`src/rtl/gate_seq_pkg.sv`:
```
// Shared types and defaults for the gate vector sequencer.
// Holds op encodings, FSM states and parameter defaults.
package gate_seq_pkg;

  localparam int HOLD_CYCLES_DEF   = 10;
  localparam int SETTLE_CYCLES_DEF = 1;

  typedef enum logic [2:0] {
    OP_AND  = 3'b000,
    OP_OR   = 3'b001,
    OP_NAND = 3'b010,
    OP_NOR  = 3'b011,
    OP_XOR  = 3'b100,
    OP_XNOR = 3'b101
  } gate_op_e;

  typedef enum logic [1:0] {
    ST_IDLE = 2'd0,
    ST_RUN  = 2'd1,
    ST_DONE = 2'd2
  } state_e;

endpackage

```
`src/rtl/gate_ref_model.sv`:
```
// Expected output of the selected 2-input gate.
// Ports: op (gate select), a, b (gate inputs), exp_c (expected output).
module gate_ref_model
  import gate_seq_pkg::*;
(
  input  logic [2:0] op,
  input  logic       a,
  input  logic       b,
  output logic       exp_c
);

  always_comb begin
    exp_c = a & b;
    unique case (op)
      OP_AND:  exp_c = a & b;
      OP_OR:   exp_c = a | b;
      OP_NAND: exp_c = ~(a & b);
      OP_NOR:  exp_c = ~(a | b);
      OP_XOR:  exp_c = a ^ b;
      OP_XNOR: exp_c = ~(a ^ b);
      // Unused encodings fall back to AND.
      default: exp_c = a & b;
    endcase
  end

endmodule

```
`src/rtl/gate_vector_sequencer.sv`:
```
// Drives the four (a,b) vectors into a gate, checks c_in.
// Ports: clk, rst_n, start, op, c_in in; a_out, b_out, busy, done, pass, err_cnt, vec_idx out.
module gate_vector_sequencer
  import gate_seq_pkg::*;
#(
  parameter int HOLD_CYCLES   = HOLD_CYCLES_DEF,
  parameter int SETTLE_CYCLES = SETTLE_CYCLES_DEF
) (
  input  logic       clk,
  input  logic       rst_n,
  input  logic       start,
  input  logic [2:0] op,
  input  logic       c_in,
  output logic       a_out,
  output logic       b_out,
  output logic       busy,
  output logic       done,
  output logic       pass,
  output logic [2:0] err_cnt,
  output logic [1:0] vec_idx
);

  localparam logic [7:0] HOLD_LAST = 8'(HOLD_CYCLES - 1);
  localparam logic [7:0] SETTLE_AT = 8'(SETTLE_CYCLES);

  state_e     state_q, state_d;
  logic [2:0] op_q, op_d;
  logic [1:0] vec_q, vec_d;
  logic [7:0] hold_q, hold_d;
  logic [2:0] err_q, err_d;
  logic       pass_q, pass_d;
  logic       busy_q, busy_d;
  logic       done_q, done_d;
  logic       exp_c;

  gate_ref_model u_ref (
    .op   (op_q),
    .a    (vec_q[1]),
    .b    (vec_q[0]),
    .exp_c(exp_c)
  );

  always_comb begin
    state_d = state_q;
    op_d    = op_q;
    vec_d   = vec_q;
    hold_d  = hold_q;
    err_d   = err_q;
    pass_d  = pass_q;
    busy_d  = busy_q;
    done_d  = 1'b0;
    unique case (state_q)
      ST_IDLE: begin
        if (start) begin
          state_d = ST_RUN;
          op_d    = op;
          vec_d   = 2'd0;
          hold_d  = 8'd0;
          err_d   = 3'd0;
          pass_d  = 1'b0;
          busy_d  = 1'b1;
        end
      end
      ST_RUN: begin
        hold_d = hold_q + 8'd1;
        if (hold_q == SETTLE_AT && c_in != exp_c
            && err_q != 3'd4)
          err_d = err_q + 3'd1;
        if (hold_q == HOLD_LAST) begin
          hold_d = 8'd0;
          if (vec_q == 2'd3) begin
            // vec_idx returns to 0 so the gate sees 00 in DONE.
            state_d = ST_DONE;
            vec_d   = 2'd0;
            busy_d  = 1'b0;
            done_d  = 1'b1;
            pass_d  = (err_d == 3'd0);
          end else begin
            vec_d = vec_q + 2'd1;
          end
        end
      end
      ST_DONE: state_d = ST_IDLE;
      default: state_d = ST_IDLE;
    endcase
  end

  always_ff @(posedge clk) begin
    if (!rst_n) begin
      state_q <= ST_IDLE;
      op_q    <= 3'd0;
      vec_q   <= 2'd0;
      hold_q  <= 8'd0;
      err_q   <= 3'd0;
      pass_q  <= 1'b0;
      busy_q  <= 1'b0;
      done_q  <= 1'b0;
    end else begin
      state_q <= state_d;
      op_q    <= op_d;
      vec_q   <= vec_d;
      hold_q  <= hold_d;
      err_q   <= err_d;
      pass_q  <= pass_d;
      busy_q  <= busy_d;
      done_q  <= done_d;
    end
  end

  assign a_out   = vec_q[1];
  assign b_out   = vec_q[0];
  assign vec_idx = vec_q;
  assign busy    = busy_q;
  assign done    = done_q;
  assign pass    = pass_q;
  assign err_cnt = err_q;

endmodule

```
`config.mk`:
```
export PLATFORM = ihp-sg13g2
export DESIGN_NAME = gate_vector_sequencer
export DESIGN_NICKNAME = d
export VERILOG_FILES = /design/src/rtl/gate_seq_pkg.sv /design/src/rtl/gate_ref_model.sv /design/src/rtl/gate_vector_sequencer.sv
export SDC_FILE = /design/constraint.sdc
export NUM_CORES = 1
export LEC_CHECK = 0
export BUFFER_PORTS_ARGS = -buffer_cell sg13g2_buf_4
export CAP_MARGIN = 20
export CELL_PAD_IN_SITES_DETAIL_PLACEMENT = 2
export CELL_PAD_IN_SITES_GLOBAL_PLACEMENT = 2
export CORE_MARGIN = 20
export CORE_UTILIZATION = 39
export CTS_BUF_LIST = sg13g2_buf_4
export CTS_CLUSTER_SIZE = 8
export DETAILED_ROUTE_END_ITERATION = 7
export PLACE_DENSITY_LB_ADDON = 0.1
export SETUP_SLACK_MARGIN = 0.15
export SYNTH_ARGS = -nofsm -noshare
export SYNTH_HDL_FRONTEND = slang
export SYNTH_SLANG_ARGS = --single-unit
```
`constraint.sdc`:
```
create_clock -name clk -period 1.7 [get_ports clk]
set_clock_uncertainty 0.1 [all_clocks]
set_input_delay 0.255 -clock clk [delete_from_list [all_inputs] [get_ports clk]]
set_output_delay 0.255 -clock clk [all_outputs]
set_load 0.02 [all_outputs]
```
==> results of run 1 <==
routing by layer:
metal | share of wire [%] | routed length, um | up-vias | GRT usage (%)
Metal5 | 0 | 0 | - | 0
Metal4 | 0.83 | 51 | 0 | 0
Metal3 | 37 | 2276 | 18 | 7.422
Metal2 | 62 | 3813 | 652 | 17.31
Metal1 | - | - | 728 | -
what timing repair did:
item / 4_1_cts / 5_1_grt
resized for setup: 3 / 10
setup buffers: 0 / 6
setup endpoints to repair: 3 / 4
pin swaps: 0 / 10
worst paths after layout:
kind | from | endpoint | cells after the start
setup reg to reg | vec_idx[1] | pass | 7
setup / recovery | vec_idx[1] | pass | 7
hold / removal | op[1] | op_q[1] | 3
hold reg to reg | pass | pass | 2
synthesized netlist by cell type:
cell type	count	area [um^2]
a221oi_1	2	29.03
nor2_1	23	166.9
buf_1	4	29.03
nor4_2	1	21.77
nand2_1	19	137.9
a21oi_1	14	127.0
nor2b_1	4	36.29
or2_1	3	27.22
nand2b_1	7	63.50
nand4_1	5	54.43
xor2_1	4	58.06
buf_16	2	90.72
nor4_1	8	87.09
nand3b_1	1	12.70
o21ai_1	9	81.65
a21o_1	2	25.40
buf_4	4	58.06
nor3_1	12	108.9
nand3_1	6	54.43
tiehi	1	7.258
a22oi_1	4	43.39
xnor2_1	2	29.03
dfrbpq_1	21	1029
inv_1	13	70.76
mux2_1	4	72.58
and3_1	1	12.70
or3_1	5	63.50
and4_1	1	14.52
and2_1	1	9.072
cell type report:
type,count,share of cell area (%)
multi-input combinational,138,44.37
sequential,21,33.51
timing repair buffer,34,11.97
tie,21,4.930
clock buffer,5,2.347
inverter,13,2.347
clock inverter,3,0.5282
sequential cells by signal, summed over array words and instances, names as in the netlist:
register  count
hold_q        8
err_cnt       3
op_q          3
state_q       2
vec_idx       2
busy          1
done          1
pass          1
logic make-up (layout without fill, tap and decap cells):
family / after synthesis / count (layout)
and+or+nand+nor: 97 / 97
DFF: 21 / 21
AOI/OAI and AO/OA: 31 / 31
buffers and inverters: 23 / 55
muxes: 4 / 4
other: 1 / 21
xor gates and xnor gates: 6 / 6
worst max-delay path: stages, from the launching register on:
cell      delay, ns
dfrbpq_2       0.22
xor2_1         0.13
mux2_1         0.14
a221oi_1       0.23
nand2_1        0.15
mux2_1         0.19
mux2_1         0.17
o21ai_1        0.08
stage by stage:
stage               area [um^2]  cells  setup slack [ns]
floorplan                  2767    203            0.1908
global placement           2908    221            0.1597
detailed placement         2908    221            0.1116
CTS                        3017    229            0.1563
global route               3092    235            0.1058
finish                     3092    235            0.1536
layout by cell type, fill, tap and decap left out, types with 3 or more instances in the layout:
master and n:
a21oi_1 14, a22oi_1 4, buf_1 14, buf_2 4, buf_4 21, dfrbpq_1 17
dfrbpq_2 4, inv_1 15, mux2_1 4, nand2_1 18, nand2b_1 7, nand3_1 6
nand4_1 5, nor2_1 23, nor2b_1 4, nor3_1 11, nor4_1 6, nor4_2 3
o21ai_1 9, or2_1 3, or3_1 5, tiehi 21, xor2_1 4
report_power, final:
group	switching [mW]	internal [mW]	total (mW)
Sequential	0.00965	0.681	0.691
Combinational	0.0572	0.0374	0.0946
Clock	0.117	0.114	0.231
Total	0.184	0.832	1.02
==> run summary, run 1 <==
Slew HR -> 87.62%
Peak VDD IR -> 0.002402 V
First-pass GRT wire length -> 9424 um
CTS max path bufs -> 2
Fill cells -> 427
# IOs -> 17
Leak pwr -> 195.6 nW
Num rows -> 20
Routed via count -> 1398
CTS Buf Count -> 5
# diodes -> 0
DIE HEIGHT -> 122.0 um
# port buffers -> 16
Worst Setup Path Type -> reg -> reg
Register bit total from synthesis -> 21
First-pass detailed-route iteration total -> 4
Initial antenna violation count -> 0
Simple-Gate Fraction of Synth Area -> 33.22%
Number of library cell types mapped by synthesis -> 29
CORE AREA -> 6169 um^2
RSZ-0062 raised after global routing -> yes
Register area -> 1036 um^2
Hold Fails Final Rpt -> 0
Largest family of logic cells by synthesized area -> simple AND/OR/NAND/NOR gates
Least-Margin Pin Slew -> 0.3103 ns
Setup slack, reg-to-reg -> 0.15 ns
Clk slew on worst S/H paths -> 0.05 ns
CP endpoint kind -> flip-flop
Largest net degree at the start of global routing -> 9
Sequential area share after synthesis -> 39.24%
H-Tree Depth -> 2
Crit-path max FO -> 7
Initial Util -> 42.50%
Total of max-cap violations -> 0
Hold Buf Count CTS -> 0
Starting DRT DRC Count -> 74
Compound-Gate Fraction of Synth Area -> 11.69%
Die area -> 14880 um^2
Tcrit/Tclk final -> 90.97%
Power Total -> 1.016 mW
Max-fanout violation count -> 0
Setup TNS -> 0 ns
Area of the multi-input gates -> 1372 um^2
Max Slew Vio Count -> 0
GR Util All Layers -> 5.869%
Synthesized area -> 2622 um^2
Min Hold Slack -> 0.1344 ns
Utilization after layout -> 50.12%
Final HPWL DP -> 4719 um
Routed wire length -> 6141 um
Share of layout cells above drive strength 1 -> 15.32%
Multiplexer share of the synthesized area -> 2.768%
Critical Path Start Type -> flip-flop
Vias in the first global route -> 1431
Xor/xnor share of the synthesized area -> 3.322%
Mapped Cells -> 183
Area Growth Syn to Fin -> 17.92%
HP Class -> in -> reg
Data arrival time of the worst path -> 1.51 ns
Cell Pwr Density -> 328.6 nW/um^2
Max Clk Rate -> 646.6 MHz
Yosys warns -> 1
# Taps -> 0
Residual DRC count -> 0
Routability cong. -> 0.4531
ANT nets after route -> 0
Status -> finished, final reports clean
Final net count -> 241
Clock latency on the worst-skew pair -> 0.19 ns
CTS root buf -> buf_4
CP Data Required Time -> 1.66 ns
Clock Sinks -> 21
Tmin final -> 1.546 ns
Die X-Extent -> 122.0 um
CTS tree -> done
Grt ovf -> 0
DR vias/cell -> 5.949
WL per Instance -> 26.13 um
Final Setup Violations -> 0
Post-Synthesis Mean Instance Area -> 14.33 um^2
(Power assumes the default switching activity.)
==> run 2, diff against run 1 <==
--- a/config.mk
+++ b/config.mk
@@ -18,4 +18,5 @@
 export SETUP_SLACK_MARGIN = 0.15
 export SYNTH_ARGS = -nofsm -noshare
 export SYNTH_HDL_FRONTEND = slang
+export SYNTH_HIERARCHICAL = 1
 export SYNTH_SLANG_ARGS = --single-unit
==> run 2 against run 1 <==
Compared with the run above:
- sequential power down 0.7%
- combinational power down 18%
- via count down 19%
- highest routed layer unchanged
- clock power up 2%
- sequential share of layout area up 4.0 points
- routed wire length down 19%
- register-to-register slack better by 0.03 ns
==> run summary, run 2 <==
Max reg flops -> 8
ANT nets after route -> 0
Final HPWL DP -> 3928 um
RSZ-0062 raised after global routing -> yes
CORE AREA -> 5447 um^2
Setup crit start -> vec_idx[1]
Initial antenna violation count -> 0
# diodes -> 0
Worst Setup Path Type -> reg -> reg
Post-Synthesis Mean Instance Area -> 15.43 um^2
CTS tree -> done
# port buffers -> 16
CTS root buf -> buf_4
Inst Count DP -> 181
Max Slew Vio Count -> 0
Reg2reg path depth -> 9
Number of library cell types mapped by synthesis -> 31
Top-count cell post-synth -> dfrbpq_1
Clock latency on the worst-skew pair -> 0.20 ns
CTS Buf Count -> 5
Slowest library cell on the worst path -> dfrbpq_2
Final Instance Count excl. Fillers -> 194
Status -> finished, final reports clean
Crit path largest cell delay -> 0.23 ns
Mapped Cells -> 146
Synthesized area -> 2253 um^2
WL per Instance -> 25.77 um
Synth top cells by count -> dfrbpq_1 (21), o21ai_1 (13), nor2_1 (12), nor2b_1 (12), nand2_1 (8)
Setup TNS -> 0 ns
Top reg by flops -> hold_q
# Taps -> 0
GR Util Metal2 -> 15.24%
Top Usage Layer GRT -> Metal2
Die area -> 13460 um^2
Routed via count -> 1133
Sequential area share after synthesis -> 45.66%
HP Class -> in -> reg
Final Setup Violations -> 0
Setup slack, reg-to-reg -> 0.19 ns
Cell Pwr Density -> 363.3 nW/um^2
Peak VDD IR -> 0.002524 V
Critical Path Start Type -> flip-flop
Crit path top cell by count -> o21ai_1
Synth top area share -> 45.66%
DIE HEIGHT -> 116.0 um
Crit path cell chain -> buf_1 > o21ai_1 > a221oi_1 > o21ai_1 > xnor2_1 > nor2_2 > and4_1 > a22oi_1 > o21ai_1
Slew HR -> 84.92%
Wire length on Metal3 -> 1969 um
Max-fanout violation count -> 0
Tcrit/Tclk final -> 89.06%
Num rows -> 19
Least-Margin Pin Slew -> 0.3782 ns
CTS max path bufs -> 2
Yosys warns -> 4
CP Data Required Time -> 1.66 ns
Synth top area cells -> dfrbpq_1 (46%), o21ai_1 (5.2%), nor2b_1 (4.8%)
Largest net degree at the start of global routing -> 9
CP endpoint kind -> flip-flop
Metal3 GRT Util -> 7.425%
Die X-Extent -> 116.0 um
# IOs -> 17
H-Tree Depth -> 2
Crit-path max FO -> 7
Yosys top cell by area -> dfrbpq_1
Max Clk Rate -> 660.5 MHz
Data arrival time of the worst path -> 1.48 ns
RR Endpoint -> pass
First-pass detailed-route iteration total -> 4
Share of layout cells above drive strength 1 -> 13.92%
Reg-to-Reg Start -> vec_idx[1]
Starting DRT DRC Count -> 62
Routed wire length -> 5000 um
Most frequent cells in the layout -> tiehi (21), buf_4 (21), dfrbpq_1 (19)
Residual DRC count -> 0
Fill cells -> 371
Grt ovf -> 0
Wire length on Metal4 -> 36 um
CP endpoint -> pass
Primary FF master, synth -> dfrbpq_1
Tmin final -> 1.514 ns
Area Growth Syn to Fin -> 21.98%
Hold Fails Final Rpt -> 0
Clock Sinks -> 21
First-pass GRT wire length -> 8085 um
GR Util All Layers -> 5.412%
Register bit total from synthesis -> 21
Metal4 Use GR -> 0%
Total of max-cap violations -> 0
Initial Util -> 41.37%
Vias in the first global route -> 1218
Power Total -> 998.6 uW
Metal2 wire length -> 2994 um
DR vias/cell -> 5.840
Routability cong. -> 0.5179
Final net count -> 200
Leak pwr -> 173.3 nW
Clk slew on worst S/H paths -> 0.05 ns
Min Hold Slack -> 0.1401 ns
run 2: worst min path at each step:
| stage | endpoint | slack (ns) | cells past startpoint | from |
|---|---|---|---|---|
| floorplan | hold_q[1] | 0.21 | 2 | hold_q[1] |
| global placement | pass | 0.19 | 2 | pass |
| detailed placement | pass | 0.21 | 2 | pass |
| CTS | state_q[0] | 0.13 | 2 | rst_n |
| global route | state_q[0] | 0.13 | 2 | rst_n |
| finish | state_q[0] | 0.14 | 2 | rst_n |
run 2: worst max-delay path: cells and delay by family, from the launching register on:
| kind | cells | cell delay, ns |
|---|---|---|
| XOR/XNOR | 1 | 0.12 |
| AO/OA/AOI/OAI | 5 | 0.53 |
| AND/OR/NAND/NOR | 2 | 0.30 |
| flip-flops | 1 | 0.23 |
| buffers and inverters | 1 | 0.09 |
run 2: cells by family (layout without fill, tap and decap cells):
group / count (synthesis) / after routing / synth area share, %
buffers and inverters: 13 / 41 / 3.865
DFF: 21 / 21 / 45.66
other: 1 / 21 / 0.3221
AOI/OAI and AO/OA: 26 / 26 / 11.51
xor gates and xnor gates: 5 / 5 / 3.221
and+or+nand+nor: 75 / 75 / 31.40
muxes: 5 / 5 / 4.026
run 2: area by class of cell:
cell class | count | area (um^2) | share of cell area, %
Tie cell | 21 | 152.4 | 5.545
Clock inverter | 3 | 16.33 | 0.5941
Inverter | 6 | 32.66 | 1.188
Clock buffer | 5 | 72.58 | 2.640
Timing Repair Buffer | 27 | 312.1 | 11.35
Multi-Input combinational cell | 111 | 1130 | 41.12
Sequential cell | 21 | 1032 | 37.56
run 2: power by group:
| part | total (mW) | internal [mW] | switching, mW |
|---|---|---|---|
| clock | 0.235 | 0.114 | 0.121 |
| combinational | 0.0780 | 0.0352 | 0.0428 |
| sequential | 0.686 | 0.678 | 0.00741 |
| total | 0.999 | 0.827 | 0.171 |
run 2: routing by layer:
metal | vias up | share of wire, %
Metal1 | 599 | -
Metal2 | 527 | 60
Metal3 | 7 | 39
Metal4 | 0 | 0.72
Metal5 | - | 0
run 2: what timing repair did:
item / CTS / global route
setup endpoints to repair: 0 / 4
setup buffers: 0 / 5
endpoints found under the hold margin: 0 / 0
hold buffers: 0 / 0
resized for setup: 0 / 2
run 2: metrics by stage:
step / utilization [%] / setup slack (ns) / area, um^2
4_1_cts: 49.73 / 0.1514 / 2709
3_5_place_dp: 48.10 / 0.1800 / 2620
2_1_floorplan: - / 0.2400 / 2399
3_3_place_gp: 48.10 / 0.2763 / 2620
5_1_grt: 50.47 / 0.06105 / 2749
6_report: 50.47 / 0.1860 / 2749
==> run 3, diff against run 2 <==
--- a/config.mk
+++ b/config.mk
@@ -10,8 +10,7 @@
 export CELL_PAD_IN_SITES_DETAIL_PLACEMENT = 2
 export CELL_PAD_IN_SITES_GLOBAL_PLACEMENT = 2
 export CORE_MARGIN = 20
-export CORE_UTILIZATION = 39
-export CTS_BUF_LIST = sg13g2_buf_4
+export CORE_UTILIZATION = 37
 export CTS_CLUSTER_SIZE = 8
 export DETAILED_ROUTE_END_ITERATION = 7
 export PLACE_DENSITY_LB_ADDON = 0.1
==> run 3 against run 2 <==
Compared with the run above:
- sequential power about the same
- routed wire length decreased by 0.80%
- first-iteration DRC count grew 37%
- non-clock buffer count unchanged
- die area up 3.5%
- sequential cell count stayed put
- fmax is 2.3% higher
- global-route usage is 0.43 points lower
- via count grew 1.4%
- power fell by 0.37%
- hold slack got worse by 0.0017 ns
==> run summary, run 3 (synthesized netlist as in run 2, its figures left out) <==
Top reg by flops -> hold_q
Final HPWL DP -> 3874 um
Worst Setup Path Type -> reg -> reg
Comb power frac -> 7.8%
Final Setup Violations -> 0
CP Data Required Time -> 1.67 ns
Worst Path Buf+Inv -> 0
Vias in the first global route -> 1161
CTS Buf Count -> 5
Leak pwr -> 183.3 nW
Tmin final -> 1.480 ns
HP Class -> in -> reg
Data arrival time of the worst path -> 1.45 ns
Crit path largest cell delay -> 0.21 ns
CORE AREA -> 5585 um^2
DIE HEIGHT -> 118.0 um
CTS root buf -> buf_4
# port buffers -> 16
Crit path cell chain -> o21ai_1 > nand2_2 > xnor2_1 > o21ai_1 > xnor2_1 > nor2_2 > and4_1 > a22oi_1 > o21ai_1
Cell Pwr Density -> 361.5 nW/um^2
Utilization after layout -> 49.29%
H-Tree Depth -> 2
Hold path endpoint -> op_q[1]
First-pass GRT wire length -> 7603 um
DR vias/cell -> 5.923
PnR worst setup slack -> 0.2204 ns
Switching Fraction -> 16.89%
Initial Util -> 40.35%
Net Sw Power -> 168.0 uW
Crit path top cell by count -> o21ai_1
ANT nets after route -> 0
Critical Path Start Type -> flip-flop
CP endpoint kind -> flip-flop
Starting DRT DRC Count -> 85
Int Power -> 826.7 uW
Setup TNS -> 0 ns
Wire length on Metal3 -> 1970 um
Max Slew Vio Count -> 0
Num rows -> 19
Max Clk Rate -> 675.8 MHz
Share of layout cells above drive strength 1 -> 14.43%
RSZ-0062 raised after global routing -> yes
# Taps -> 0
Setup slack, reg-to-reg -> 0.22 ns
Largest net degree at the start of global routing -> 9
Die X-Extent -> 118.0 um
Crit-path max FO -> 6
Routability cong. -> 0.4846
Power share of the clock group -> 23.3%
WL per Instance -> 25.57 um
Residual DRC count -> 0
Peak VDD IR -> 0.004914 V
Reg2reg path depth -> 9
Slowest library cell on the worst path -> dfrbpq_2
Die area -> 13930 um^2
Area Growth Syn to Fin -> 22.14%
Hold_sp -> rst_n
Hold Fails Final Rpt -> 0
Final net count -> 200
Placement Setup Slack -> 0.1579 ns
Setup crit start -> vec_idx[1]
# diodes -> 0
Fill cells -> 380
CTS tree -> done
GR Util All Layers -> 4.979%
Status -> finished, final reports clean
Clock Sinks -> 21
Seq pwr share -> 69.0%
Wire length on Metal4 -> 140 um
First-pass detailed-route iteration total -> 4
Slew HR -> 87.79%
# IOs -> 17
Hold path depth -> 2
Total of max-cap violations -> 0
CTS max path bufs -> 2
Clk slew on worst S/H paths -> 0.05 ns
Most frequent cells in the layout -> tiehi (21), buf_4 (21), dfrbpq_1 (19)
Tcrit/Tclk final -> 87.04%
Cell family with the largest share of critical-path delay -> compound AO/OA/AOI/OAI gates
Grt ovf -> 0
RR Endpoint -> pass
Min Hold Slack -> 0.1384 ns
Metal2 wire length -> 2849 um
Routed via count -> 1149
Max-fanout violation count -> 0
Routed wire length -> 4960 um
Clock latency on the worst-skew pair -> 0.19 ns
Initial antenna violation count -> 0
Least-Margin Pin Slew -> 0.3062 ns
Max reg flops -> 8
Reg-to-Reg Start -> vec_idx[1]
-- run 3: cell types whose count changed in the layout (fill, tap and decap cells not counted) --
cell	previous run	this run
nand2_2	0	1
nand2_1	8	7
-- run 3: power by group through the flow --
stage,clock (mW),combinational [mW],sequential [mW]
floorplan,0,0.0512,0.692
global route,0.260,0.0852,0.686
finish,0.231,0.0772,0.686
CTS,0.245,0.0744,0.686
global placement,0,0.0723,0.694
detailed placement,0,0.0739,0.695
-- run 3: metal layers --
| layer | vias to the layer above | global-route usage (%) | part of all wire [%] |
|---|---|---|---|
| Metal1 | 602 | - | - |
| Metal2 | 522 | 13.52 | 57 |
| Metal3 | 25 | 7.214 | 40 |
| Metal4 | 0 | 0 | 2.8 |
| Metal5 | - | 0 | 0 |
-- run 3: cell type report --
type,count,area (um^2),area share (%)
clock inverter,3,16.33,0.5933
inverter,6,32.66,1.187
multi-input combinational,111,1134,41.20
sequential,21,1032,37.51
tie,21,152.4,5.537
clock buffer,5,72.58,2.637
timing repair buffer,27,312.1,11.34
-- run 3: worst max-delay path by stage --
stage / slack (ns) / to / depth (start not counted)
after floorplan: 0.24 / pass / 9
after global placement: 0.26 / pass / 9
after detailed placement: 0.16 / pass / 9
after CTS: 0.15 / pass / 9
after global routing: 0.11 / err_cnt[0] / 10
final: 0.22 / pass / 9
-- run 3: what timing repair did --
action | in CTS | in global routing
gates resized for setup | 1 | 2
pin swaps | 0 | 8
hold buffers | 0 | 0
endpoints found under the setup margin | 2 | 4
setup buffers | 0 | 5
-- run 3: stage by stage --
| step | area (um^2) | total power [mW] | instances |
|---|---|---|---|
| floorplan | 2399 | 0.7435 | 166 |
| global placement | 2620 | 0.7660 | 181 |
| detailed placement | 2620 | 0.7686 | 181 |
| CTS | 2711 | 1.005 | 189 |
| global route | 2752 | 1.032 | 194 |
| finish | 2752 | 0.9949 | 194 |
